$ cat config.mk
export PLATFORM = asap7
export DESIGN_NAME = vga_timing_gen
export DESIGN_NICKNAME = d
export VERILOG_FILES = /design/src/rtl/vga_timing_gen.sv
export SDC_FILE = /design/constraint.sdc
export NUM_CORES = 1
export LEC_CHECK = 0
export ABC_AREA = 1
export BUFFER_PORTS_ARGS = -buffer_cell BUFx4_ASAP7_75t_R
export CAP_MARGIN = 10
export CORE_MARGIN = 1
export CORE_UTILIZATION = 55
export CORNER = TC
export CTS_CLUSTER_DIAMETER = 25
export DETAILED_ROUTE_END_ITERATION = 6
export PLACE_DENSITY_LB_ADDON = 0.3
export SETUP_SLACK_MARGIN = 30.0
export SYNTH_ARGS = -nofsm -noshare
export SYNTH_HDL_FRONTEND = slang
export SYNTH_SLANG_ARGS = --single-unit
$ cat constraint.sdc
# times in ps, capacitances in fF
create_clock -name real100clock -period 500 [get_ports real100clock]
set_clock_uncertainty 15 [all_clocks]
set_input_delay 50 -clock real100clock [delete_from_list [all_inputs] [get_ports real100clock]]
set_output_delay 50 -clock real100clock [all_outputs]
set_load 2 [all_outputs]
$ cat src/rtl/vga_timing_gen.sv
// VGA/DVI raster timing generator running directly on the 100 MHz board clock.
// A clock divider produces a one-cycle pixel enable; all raster outputs are registered on it.
module vga_timing_gen #(
   parameter int unsigned CLK_DIV  = 4,
   parameter int unsigned H_ACTIVE = 640,
   parameter int unsigned H_FP     = 16,
   parameter int unsigned H_SYNC   = 96,
   parameter int unsigned H_BP     = 48,
   parameter int unsigned V_ACTIVE = 480,
   parameter int unsigned V_FP     = 10,
   parameter int unsigned V_SYNC   = 2,
   parameter int unsigned V_BP     = 33,
   parameter bit          H_POL    = 1'b0,
   parameter bit          V_POL    = 1'b0,
   parameter int unsigned CW       = 12
) (
   input  logic          real100clock,
   input  logic          reset,
   output logic          pix_ce,
   output logic          VGAclock,
   output logic          hsync,
   output logic          vsync,
   output logic          de,
   output logic [CW-1:0] x_pos,
   output logic [CW-1:0] y_pos,
   output logic          line_start,
   output logic          frame_start
);

   localparam int unsigned H_TOTAL   = H_ACTIVE + H_FP + H_SYNC + H_BP;
   localparam int unsigned V_TOTAL   = V_ACTIVE + V_FP + V_SYNC + V_BP;
   localparam int unsigned DW        = (CLK_DIV > 1) ? $clog2(CLK_DIV) : 1;
   localparam int unsigned HS_START  = H_ACTIVE + H_FP;
   localparam int unsigned HS_END    = H_ACTIVE + H_FP + H_SYNC;
   localparam int unsigned VS_START  = V_ACTIVE + V_FP;
   localparam int unsigned VS_END    = V_ACTIVE + V_FP + V_SYNC;

   // Reject parameter sets that cannot produce a legal raster.
   if (CLK_DIV < 2 || (CLK_DIV % 2) != 0) begin : g_bad_div
      $error("vga_timing_gen: CLK_DIV must be even and >= 2");
   end
   if (H_ACTIVE == 0 || H_FP == 0 || H_SYNC == 0 || H_BP == 0 ||
       V_ACTIVE == 0 || V_FP == 0 || V_SYNC == 0 || V_BP == 0) begin : g_bad_zero
      $error("vga_timing_gen: active, porch and sync values must be non-zero");
   end
   if ((64'(1) << CW) < 64'(H_TOTAL) || (64'(1) << CW) < 64'(V_TOTAL)) begin : g_bad_cw
      $error("vga_timing_gen: CW too narrow for H_TOTAL/V_TOTAL");
   end

   logic [DW-1:0] div_q, div_d;
   logic [CW-1:0] h_q, h_d;
   logic [CW-1:0] v_q, v_d;
   logic [CW-1:0] x_q, x_d;
   logic [CW-1:0] y_q, y_d;
   logic          vga_clk_q, vga_clk_d;
   logic          hsync_q, hsync_d;
   logic          vsync_q, vsync_d;
   logic          de_q, de_d;
   logic          line_q, line_d;
   logic          frame_q, frame_d;

   assign pix_ce      = (div_q == DW'(CLK_DIV - 1));
   assign VGAclock    = vga_clk_q;
   assign hsync       = hsync_q;
   assign vsync       = vsync_q;
   assign de          = de_q;
   assign x_pos       = x_q;
   assign y_pos       = y_q;
   assign line_start  = line_q;
   assign frame_start = frame_q;

   // Next-state: divider, raster counters, and decode of the new position on pix_ce.
   always_comb begin
      div_d   = div_q + DW'(1);
      h_d     = h_q;
      v_d     = v_q;
      x_d     = x_q;
      y_d     = y_q;
      hsync_d = hsync_q;
      vsync_d = vsync_q;
      de_d    = de_q;
      line_d  = line_q;
      frame_d = frame_q;

      if (pix_ce) begin
         div_d = '0;
         if (h_q >= CW'(H_TOTAL - 1)) begin
            h_d = '0;
            v_d = (v_q >= CW'(V_TOTAL - 1)) ? '0 : v_q + CW'(1);
         end else begin
            h_d = h_q + CW'(1);
         end

         x_d     = h_d;
         y_d     = v_d;
         de_d    = (h_d < CW'(H_ACTIVE)) && (v_d < CW'(V_ACTIVE));
         hsync_d = ((h_d >= CW'(HS_START)) && (h_d < CW'(HS_END))) ? H_POL : !H_POL;
         vsync_d = ((v_d >= CW'(VS_START)) && (v_d < CW'(VS_END))) ? V_POL : !V_POL;
         line_d  = (h_d == '0);
         frame_d = (h_d == '0) && (v_d == '0);
      end

      // High in the second half of each pixel period so the DAC samples mid-pixel.
      vga_clk_d = (div_d >= DW'(CLK_DIV / 2));
   end

   always_ff @(posedge real100clock) begin
      if (reset) begin
         div_q     <= '0;
         h_q       <= CW'(H_TOTAL - 1);
         v_q       <= CW'(V_TOTAL - 1);
         x_q       <= '0;
         y_q       <= '0;
         vga_clk_q <= 1'b0;
         hsync_q   <= !H_POL;
         vsync_q   <= !V_POL;
         de_q      <= 1'b0;
         line_q    <= 1'b0;
         frame_q   <= 1'b0;
      end else begin
         div_q     <= div_d;
         h_q       <= h_d;
         v_q       <= v_d;
         x_q       <= x_d;
         y_q       <= y_d;
         vga_clk_q <= vga_clk_d;
         hsync_q   <= hsync_d;
         vsync_q   <= vsync_d;
         de_q      <= de_d;
         line_q    <= line_d;
         frame_q   <= frame_d;
      end
   end

endmodule
Yosys cells after proc, flatten, opt, wreduce, memory -nomap -nowiden
Cells that the tools add are included.
- multiplexer cells: 8
- magnitude comparators: 9
- add/sub/neg operators: 3
- eq/ne operators: 1
- reductions and logical operators: 6
- operators by type and width (kind ; count):
    12-bit 2-to-1 mux ; 5
    12-bit by 10-bit >= comparator with 1-bit output, second input constant ; 3
    12-bit by 1-bit adder with 12-bit output, second input constant ; 2
    12-bit zero test ; 2
    12-bit by 10-bit < comparator with 1-bit output, second input constant ; 2
    12-bit by 9-bit < comparator with 1-bit output, second input constant ; 2
    12-bit by 9-bit >= comparator with 1-bit output, second input constant ; 1
    1-bit logical AND ; 4
    2-bit by 1-bit adder with 2-bit output, second input constant ; 1
    2-bit == test, second input constant ; 1
    2-bit >= comparator, second input constant ; 1
    1-bit 2-to-1 mux ; 2
    2-bit 2-to-1 mux ; 1
- register bits: 56
- logic and storage cells: 38
- input bits: 2

Longest topological paths before layout
Gate-level depths: netlist of run 1.
- depth after elaboration: 7
- depth in mapped cells: 10
- mapped depth without buffers: 10

Worst setup path before layout of run 1
Ideal clock, no wire load.
- path kind: register to register
- from: reg h_q[0]
- to: reg vsync_q (netlist: vsync)
- period minus slack after synthesis: 293.0 ps
- cell stages (with the launch flop): 9
- path buffers: 1
- setup time: 20.7 ps
- arrival time: 257.3 ps
- required time: 464.3 ps
- slack: 207.0 ps
- cell sequence: DFFHQNx1 NOR2x2 NAND3x1 AOI21x1 BUFx6f AO21x2 NAND3x2 NOR3x1 AOI21x1
- word-level cells in the longest chain between the ends: 6
- ends and longest elaborated chain (item ; line ; text):
    start, declared ; 51 ; logic [CW-1:0] h_q, h_d;
    start signal, assigned ; 110 ; h_q <= CW'(H_TOTAL - 1);
    12-bit by 10-bit >= comparator with 1-bit output * ; 87 ; if (h_q >= CW'(H_TOTAL - 1)) begin
    12-bit 2-to-1 mux * ; 87 ;
    12-bit 2-to-1 mux * ; 85 ; if (pix_ce) begin
    12-bit by 9-bit >= comparator with 1-bit output or 12-bit by 9-bit < comparator with 1-bit output (tied branches) ; 98 ; vsync_d = ((v_d >= CW'(VS_START)) && (v_d < CW'(VS_END))) ? V_POL : !V_POL;
    1-bit logical AND * ; 98 ;
    1-bit 2-to-1 mux * ; 98 ;
    end signal, assigned ; 116 ; vsync_q <= !V_POL;
    end signal, assigned ; 128 ; vsync_q <= vsync_d;
    end, declared ; 57 ; logic vsync_q, vsync_d;
Mark *: on every way between the ends. The rest lies on a longest branch, timed or not. The select of a mux whose other input is x is not followed.
A chain may end at the register's enable or synchronous reset.

Worst setup path in the final report of run 1
- from: reg h_q[0]
- to: reg de_q (netlist: de)
- word-level cells in the longest chain between the ends: 5
- ends and longest elaborated chain (item ; line ; text):
    12-bit by 1-bit adder with 12-bit output or 12-bit by 10-bit >= comparator with 1-bit output (tied branches) ; 91, 87 ;
    12-bit 2-to-1 mux ; 87 ;
    12-bit 2-to-1 mux ; 85 ;
    12-bit by 10-bit < comparator with 1-bit output or 12-bit by 9-bit < comparator with 1-bit output (tied branches) ; 96 ; de_d = (h_d < CW'(H_ACTIVE)) && (v_d < CW'(V_ACTIVE));
    1-bit logical AND * ; 96 ;
    end signal, assigned ; 117 ; de_q <= 1'b0;
    end signal, assigned ; 129 ; de_q <= de_d;
    end, declared ; 58 ; logic de_q, de_d;
Marks and branches as above.

==> metrics.cfg, run 1 <==
[sta]
hold_violations = 0
slew_headroom = 0.419
fin_crit_ps = 346
setup_viol = 0
rsz0062_at_grt = false
min_period_over_period = 0.691
hold_ws_ps = 17.5
tightest_slew_ps = 186
fin_setup_tns_ps = 0
maxSlewViolCount = 0
fmax_mhz = 2890

[die]
die_w_um = 9.79
ios = 33
num_rows = 28
die_h_um = 9.79
initial_core_util = 0.572
dieArea_um2 = 95.9
core_area_um2 = 58.4

[logic_synthesis]
netlist_area_um2 = 33.4
synth_top_area_cell = DFFHQNx1
ys_ff_latch = 39
seq_area_frac_synth = 0.340
yosys-top-cells-count = INVx1 (51), DFFHQNx1 (39), NOR2x1 (21)
async_reset_ff_frac = 0
syn_inst = 269
ys_types = 33
synth_area_per_cell_um2 = 0.124
ys_top_cells_by_area = DFFHQNx1 (34%), INVx1 (6.7%), NOR2x1 (5.5%)
yosysTopAreaCellShare = 0.340
synth_warnings = 1
synth_most_common_cell = INVx1
synth_flop_cell = DFFHQNx1

[clocking]
clockBufferDepth = 2
cts_tree = done
cts_setup_buffers = 0
htreeDepth = 2
clk_latency_ps = 55
clk_pin_slew_ps = 38
root_buffer = BUFx2
postCtsResizedCells = 0
cts_sinks = 39
cts_buffers = 5

[run]
drv_cap = 0

[power]
p_leak_nw = 34.7
power.total_mw = 0.203
vdd_drop_max_uv = 1290
power_density_nw_per_um2 = 5460

[route]
vias = 2247
drc = 0
drtIter0Drc = 51
viasPerCell = 6.55
firstDrtPassIters = 3
wl_per_cell_um = 1.66
wirelength_um = 568
m3_length_um = 292
drt-m2-wl_um = 218
wl_m4_um = 40
final_antenna_net_count = 0

[finish]
finish.utilization = 0.638
final_nets = 288
antenna_cells = 0
fin_cells = 343
syn_to_final_growth_pct = 11.4
drive_gt1_frac = 0.268

[critical_path]
end_kind = flip-flop
startpoint_type = flip-flop
criticalPathCategory = reg -> reg
crit_chain = NOR2x2, NAND3x1, AOI21x1, NAND2x1, NOR2x1, OAI21x1, NOR2x2, OAI21x1
crit_arrival_ps = 373
required_ps = 527
path_max_fanout = 15
crit_path_top_delay_cell = DFFHQNx1
cp_slowest_stage_delay_ps = 82

[place]
dpl.cell_count = 334
io_buffers = 30
hpwlAfterDp_um = 420
gp_congestion = 0.542

[hold_path]
hp-class = in -> reg

[run_status]
status = completed

[global_routing]
grt_pass1_vias = 2135
track_usage = 0.0752
grt_pass1_wl_um = 945
grt_max_degree = 27
overflow = 0

==> where the power goes <==
part           switching, mW  internal, mW  total, mW
Combinational         0.0325        0.0173     0.0499
Clock                 0.0316        0.0230     0.0546
Sequential           0.00297        0.0958     0.0988
Total                 0.0671         0.136      0.203
==> final cells by class <==
class,count,area [um2]
fill,331,21.2
multi-input combinational,155,17.9
sequential,39,11.4
timing repair buffer,31,3.13
inverter,52,2.29
tap,56,1.63
clock buffer,7,0.685
tie,2,0.0875
clock inverter,1,0.0729
==> critical path, delay by kind of cell (launching register included) <==
kind / cells / cell delay [ps]
AND/OR/NAND/NOR: 5 / 140
AO/OA/AOI/OAI: 3 / 89
flip-flops: 1 / 82
==> worst paths after layout <==
kind | from | to | slack (ps) | cells after the start
setup reg to reg | h_q[0] | de | 154 | 8
hold reg to reg | y_pos[3] | y_pos[3] | 36 | 1
hold / removal | reset | div_q[0] | 18 | 3
setup / recovery | h_q[0] | de | 154 | 8
==> kinds of logic (layout without fill, tap and decap cells) <==
group,Yosys count,count (layout),share of synthesized area
AO/OA/AOI/OAI,66,66,0.234
buffers and inverters,74,91,0.121
flip-flops,39,39,0.340
other,1,2,0.00131
AND/OR/NAND/NOR,86,86,0.288
XOR/XNOR,3,3,0.0148
==> cells in the final DEF, fill, tap and decap left out, drive strengths merged, types with 9 or more instances in the layout <==
master   n
AND3    10
AO22     9
AO32    10
AOI21   10
BUF     38
DFFHQN  39
INV     53
NAND2   24
NAND3    9
NOR2    29
OAI21   13
==> per-stage QoR <==
step | instance area (um2) | worst slack, ps
after CTS | 37.1 | 156
after detailed placement | 36.4 | 161
after global placement | 36.4 | 167
after floorplan | 33.5 | 207
after global routing | 37.2 | 139
final | 37.2 | 154
==> routing by layer <==
layer	part of all wire	global-route usage	up-vias
M7	0	0	-
M6	0	0	0
M5	0.028	0.0231	0
M4	0.070	0.0268	28
M3	0.51	0.153	120
M2	0.38	0.163	1206
M1	-	-	893
==> registers in the layout (all words and copies together) (netlist names) <==
signal,cells
de,1
div_q,2
frame_start,1
h_q,10
hsync,1
line_start,1
v_q,12
vsync,1
x_pos,7
y_pos,3
==> what timing repair did <==
action / CTS / global route
hold endpoints to repair: 0 / 1
endpoints found under the setup margin: 0 / 0
hold buffers: 0 / 1
Power figures use the tool's default switching activity.
==> inputs of run 2 (changes only) <==
--- a/config.mk
+++ b/config.mk
@@ -9,7 +9,7 @@
 export BUFFER_PORTS_ARGS = -buffer_cell BUFx4_ASAP7_75t_R
 export CAP_MARGIN = 10
 export CORE_MARGIN = 1
-export CORE_UTILIZATION = 55
+export CORE_UTILIZATION = 52
 export CORNER = TC
 export CTS_CLUSTER_DIAMETER = 25
 export DETAILED_ROUTE_END_ITERATION = 6
==> constraint.sdc (replaced) <==
# times in ps, capacitances in fF
create_clock -name real100clock -period 300 [get_ports real100clock]
set_clock_uncertainty 15 [all_clocks]
set_input_delay 30 -clock real100clock [delete_from_list [all_inputs] [get_ports real100clock]]
set_output_delay 30 -clock real100clock [all_outputs]
set_load 2 [all_outputs]
==> metrics.cfg, run 2 (same netlist as run 1, synthesis figures left out) <==
[route]
drc = 0  ; unchanged
wirelength_um = 611  ; was 568 um
viasPerCell = 6.23  ; was 6.55
final_antenna_net_count = 0  ; unchanged
drtIter0Drc = 41  ; was 51
m3_length_um = 329  ; was 292 um
firstDrtPassIters = 3  ; unchanged
vias = 2368  ; was 2247
wl_per_cell_um = 1.61  ; was 1.66 um
wl_m4_um = 39  ; was 40 um
drt-m2-wl_um = 224  ; was 218 um

[critical_path]
crit_arrival_ps = 323  ; was 373 ps
end_kind = flip-flop  ; unchanged
required_ps = 338  ; was 527 ps
cp_slowest_stage_delay_ps = 69  ; was 82 ps
r2r-start = h_q[0]  ; unchanged
cp_common_cell = AOI21x1
crit_chain = NOR2x2, NAND3x1, AOI21x1, BUFx3, BUFx3, AOI21x1, AOI21x1, NAND3x1, OAI21x1  ; was NOR2x2, NAND3x1, AOI21x1, NAND2x1, NOR2x1, OAI21x1, NOR2x2, OAI21x1
criticalPathCategory = reg -> reg  ; unchanged
crit_path_top_delay_cell = DFFHQNx1  ; unchanged
path_max_fanout = 4  ; was 15
startpoint_type = flip-flop  ; unchanged
critPathLaunch = h_q[0]  ; unchanged

[die]
core_area_um2 = 62.2  ; was 58.4 um2
die_w_um = 10.0  ; was 9.79 um
die_h_um = 10.0  ; was 9.79 um
dieArea_um2 = 100  ; was 95.9 um2
ios = 33  ; unchanged
num_rows = 29  ; was 28
initial_core_util = 0.538  ; was 0.572

[sta]
tightest_slew_ps = 77.7  ; was 186 ps
setup_slack_ps = 14.8  ; was 154 ps
maxSlewViolCount = 0  ; unchanged
slew_headroom = 0.757  ; was 0.419
fmax_mhz = 3510  ; was 2890 MHz
setup_viol = 0  ; unchanged
rsz0062_at_grt = true  ; was false
min_period_over_period = 0.951  ; was 0.691
fin_setup_tns_ps = 0  ; unchanged
hold_violations = 0  ; unchanged
fin_crit_ps = 285  ; was 346 ps

[finish]
final_nets = 323  ; was 288
regMostFlops = v_q  ; unchanged
largest_reg_flops = 12  ; unchanged
drive_gt1_frac = 0.379  ; was 0.268
mostFrequentLayoutCells = INVx1 (50), DFFHQNx1 (39), BUFx4 (30), BUFx3 (30), NAND2x1 (20)  ; was INVx1 (51), DFFHQNx1 (39), BUFx4 (30)
syn_to_final_growth_pct = 25.1  ; was 11.4%
layout_commonest_cell = INVx1  ; unchanged
antenna_cells = 0  ; unchanged

[global_routing]
overflow = 0  ; unchanged
grt_pass1_wl_um = 995  ; was 945 um
grt_max_degree = 21  ; was 27
grt_pass1_vias = 2223  ; was 2135
track_usage = 0.0770  ; was 0.0752

[clocking]
clockBufferDepth = 2  ; unchanged
cts_tree = done  ; unchanged
clk_pin_slew_ps = 41  ; was 38 ps
htreeDepth = 2  ; unchanged
cts_sinks = 39  ; unchanged
cts_buffers = 5  ; unchanged
root_buffer = BUFx2  ; unchanged
clk_latency_ps = 55  ; about the same

[power]
vdd_drop_max_uv = 3340  ; was 1290 uV
p_leak_nw = 42.6  ; was 34.7 nW
power_density_nw_per_um2 = 10300  ; was 5460 nW/um2

[hold_path]
hp-class = in -> reg  ; unchanged
hold_start = reset  ; unchanged

[place]
io_buffers = 30  ; unchanged
gp_congestion = 0.540  ; was 0.542
hpwlAfterDp_um = 461  ; was 420 um
dp_slack_ps = 18.4  ; was 161 ps

[run]
drv_cap = 0  ; unchanged

[run_status]
status = completed  ; unchanged

## run 2: changes by cell type in the layout (fill, tap and decap cells not counted), sizes merged
| cell | previous run | this run |
|---|---|---|
| INV | 53 | 52 |
| BUF | 38 | 74 |
## run 2: repair_timing
action                     4_1_cts  5_1_grt
setup buffers                    1        9
pin swaps                        3       14
hold buffers                     2        0
hold endpoints to repair         5        0
gates resized for setup          5        8
setup endpoints to repair       11       20
## run 2: worst paths after layout
path,to,slack (ps),cells past startpoint
worst max register to register,de,15,9
worst min-delay path,h_q[3],10,3
worst min register to register,y_pos[3],36,1
worst max-delay path,de,15,9
## run 2: critical path: cells and delay by family, from the launching register on
kind,cells,cell delay [ps]
compound gates,4,75
simple gates,3,72
flops,1,69
buf+inv,2,50
## run 2: routing by layer
layer	part of all wire	vias up	GRT usage
M7	0	-	0
M6	0	0	0
M5	0.029	0	0.0187
M4	0.064	25	0.0249
M3	0.54	112	0.169
M2	0.37	1269	0.158
M1	-	962	-
## run 2: cell type report
class	instances	area, um2
fillers	325	20.3
multi-input cells	155	18.5
flip-flops and latches	39	11.4
repair buffers	66	6.42
inverters	52	2.30
well taps	58	1.69
clock buffers	8	1.44
tie cells	2	0.0875
## run 2: through the flow
stage | utilization | cell area [um2] | instances | power, mW | hold slack, ps
3_5_place_dp | 0.623 | 38.7 | 360 | 0.269 | 37.1
5_1_grt | 0.673 | 41.8 | 380 | 0.440 | 5.40
3_3_place_gp | 0.623 | 38.7 | 360 | 0.269 | 36.6
2_1_floorplan | - | 33.5 | 270 | 0.249 | 35.4
6_report | 0.673 | 41.8 | 380 | 0.431 | 9.91
4_1_cts | 0.652 | 40.5 | 371 | 0.419 | 8.06
## run 2: power by group
| group | internal, mW | switching [mW] |
|---|---|---|
| sequential | 0.160 | 0.00367 |
| combinational | 0.0511 | 0.0638 |
| clock | 0.0968 | 0.0558 |
| total | 0.308 | 0.123 |
==> inputs of run 3 (changes only) <==
==> constraint.sdc (replaced) <==
# times in ps, capacitances in fF
create_clock -name real100clock -period 250 [get_ports real100clock]
set_clock_uncertainty 15 [all_clocks]
set_input_delay 25 -clock real100clock [delete_from_list [all_inputs] [get_ports real100clock]]
set_output_delay 25 -clock real100clock [all_outputs]
set_load 2 [all_outputs]
==> metrics.cfg, run 3 (same netlist as run 1, synthesis figures left out) <==
[critical_path]
rr_worst_depth = 10  ; was 9
crit_arrival_ps = 316  ; was 323 ps
r2r-start = h_q[1]  ; was h_q[0]
rrSetupSlack_ps = -40  ; was 15 ps
required_ps = 277  ; was 338 ps
criticalPathCategory = reg -> reg  ; unchanged
timing.rr.end = vsync  ; was de
startpoint_type = flip-flop  ; unchanged
end_kind = flip-flop  ; unchanged
path_max_fanout = 6  ; was 4

[power]
p_clk_frac = 0.273  ; was 0.354
power_frac_seq = 0.384  ; was 0.379
vdd_drop_max_uv = 3390  ; was 3340 uV
p_leak_nw = 55.3  ; was 42.6 nW
power_density_nw_per_um2 = 10800  ; was 10300 nW/um2
cellInternalPower_mw = 0.354  ; was 0.308 mW
power.switching_mw = 0.156  ; was 0.123 mW
combPwrFrac = 0.343  ; was 0.267
p_sw_frac = 0.306  ; was 0.286

[finish]
fillers = 275  ; was 325
layout_commonest_cell = BUFx3  ; was INVx1
antenna_cells = 0  ; unchanged
largest_reg_flops = 12  ; unchanged
syn_to_final_growth_pct = 41.8  ; was 25.1%
regMostFlops = v_q  ; unchanged
drive_gt1_frac = 0.488  ; was 0.379
final_nets = 374  ; was 323
mostFrequentLayoutCells = BUFx3 (66), INVx1 (41), DFFHQNx1 (39)  ; was INVx1 (50), DFFHQNx1 (39), BUFx4 (30), BUFx3 (30), NAND2x1 (20)

[route]
wirelength_um = 734  ; was 611 um
drtIter0Drc = 29  ; was 41
final_antenna_net_count = 0  ; unchanged
wl_per_cell_um = 1.70  ; was 1.61 um
vias = 2637  ; was 2368
firstDrtPassIters = 4  ; was 3
viasPerCell = 6.12  ; was 6.23
drc = 0  ; unchanged

[run]
drv_cap = 0  ; unchanged

[clocking]
clk_latency_ps = 55  ; about the same
cts_tree = done  ; unchanged
clk_pin_slew_ps = 39  ; was 41 ps
cts_buffers = 5  ; unchanged
cts_sinks = 39  ; unchanged
clockBufferDepth = 2  ; unchanged
htreeDepth = 2  ; unchanged
root_buffer = BUFx2  ; unchanged

[sta]
slew_headroom = 0.782  ; was 0.757
hold_ws_ps = 7.73  ; was 9.91 ps
setup_slack_ps = -39.6  ; was 14.8 ps
hold_violations = 0  ; unchanged
rsz0062_at_grt = true  ; unchanged
fin_crit_ps = 290  ; was 285 ps
maxSlewViolCount = 0  ; unchanged
tightest_slew_ps = 69.6  ; was 77.7 ps
fmax_mhz = 3450  ; was 3510 MHz
min_period_over_period = 1.16  ; was 0.951
setup_viol = 34  ; was 0

[global_routing]
grt_pass1_wl_mm = 1.17  ; was 995 um
overflow = 0  ; unchanged
grt_max_degree = 20  ; was 21
track_usage = 0.0915  ; was 0.0770
grt_pass1_vias = 2612  ; was 2223

[hold_path]
hold_start = reset  ; unchanged
hp-class = in -> reg  ; unchanged
min_path_cells = 3  ; unchanged
min_to = h_q[4]  ; was h_q[3]

[place]
io_buffers = 30  ; unchanged
hpwlAfterDp_um = 496  ; was 461 um
gp_congestion = 0.562  ; was 0.540
dp_slack_ps = -32.0  ; was 18.4 ps

[die]
initial_core_util = 0.538  ; unchanged
die_h_um = 10.0  ; unchanged
dieArea_um2 = 100  ; unchanged
die_w_um = 10.0  ; unchanged
core_area_um2 = 62.2  ; unchanged
ios = 33  ; unchanged
num_rows = 29  ; unchanged

[run_status]
violations = setup timing
status = finished with violations  ; was completed

## run 3: cell types whose count changed in the layout (fill, tap and decap cells not counted), sizes merged
cell,before,now
BUF,74,124
NAND2,24,25
## run 3: worst max-delay path by stage
stage	end	slack [ps]	startpoint
after floorplan	vsync	-41	h_q[0]
after CTS	de	-36	h_q[0]
after global placement	de	-30	h_q[3]
after global routing	de	-48	h_q[3]
after detailed placement	vsync	-32	h_q[0]
final	vsync	-40	h_q[1]
## run 3: metal layers
layer  routed length [um]  up-vias  share of wire  track usage
M5                     21        0          0.029       0.0247
M1                      -     1065              -            -
M3                    398      132           0.54        0.209
M6                      0        0              0            0
M7                      0        -              0            0
M2                    259     1413           0.35        0.183
M4                     54       27          0.074       0.0220
## run 3: final cells by class
class	count	area (um2)	area share
clock buffer	8	1.04	0.0219
tie	2	0.0875	0.00185
tap	58	1.69	0.0357
inverter	52	2.54	0.0536
timing repair buffer	116	12.0	0.254
sequential	39	11.4	0.240
multi-input combinational	156	18.6	0.393
## run 3: repair_timing
item,4_1_cts,5_1_grt
setup endpoints to repair,45,48
endpoints found under the hold margin,5,0
cloned,1,0
setup buffers,18,4
resized for setup,39,27
pin swaps,19,15
hold buffers,2,0
## run 3: worst max-delay path, stage by stage, from the launching register on
cell,delay [ps]
DFFHQNx1,71
NOR2x2,24
NAND3x1,17
AOI21x1,20
BUFx6f,24
BUFx6f,19
AO21x1,22
NAND2x1,15
NAND2x1,18
NOR3x1,15
AOI21x1,14
## run 3: per-stage QoR
stage                     utilization  instance area [um2]  std cells  power, mW  setup TNS (ps)
after global routing            0.762                 47.4        431      0.522            -904
after floorplan                     -                 33.5        270      0.299            -608
after CTS                       0.744                 46.2        427      0.498            -581
final                           0.762                 47.4        431      0.510            -642
after detailed placement        0.678                 42.2        398      0.345            -462
after global placement          0.678                 42.2        398      0.344            -419
## run 3: power by group through the flow
stage | clock network, mW | registers (mW) | logic [mW]
4_1_cts | 0.139 | 0.196 | 0.163
6_report | 0.139 | 0.196 | 0.175
5_1_grt | 0.146 | 0.196 | 0.180
2_1_floorplan | 0 | 0.205 | 0.0936
3_3_place_gp | 0 | 0.204 | 0.140
3_5_place_dp | 0 | 0.204 | 0.141
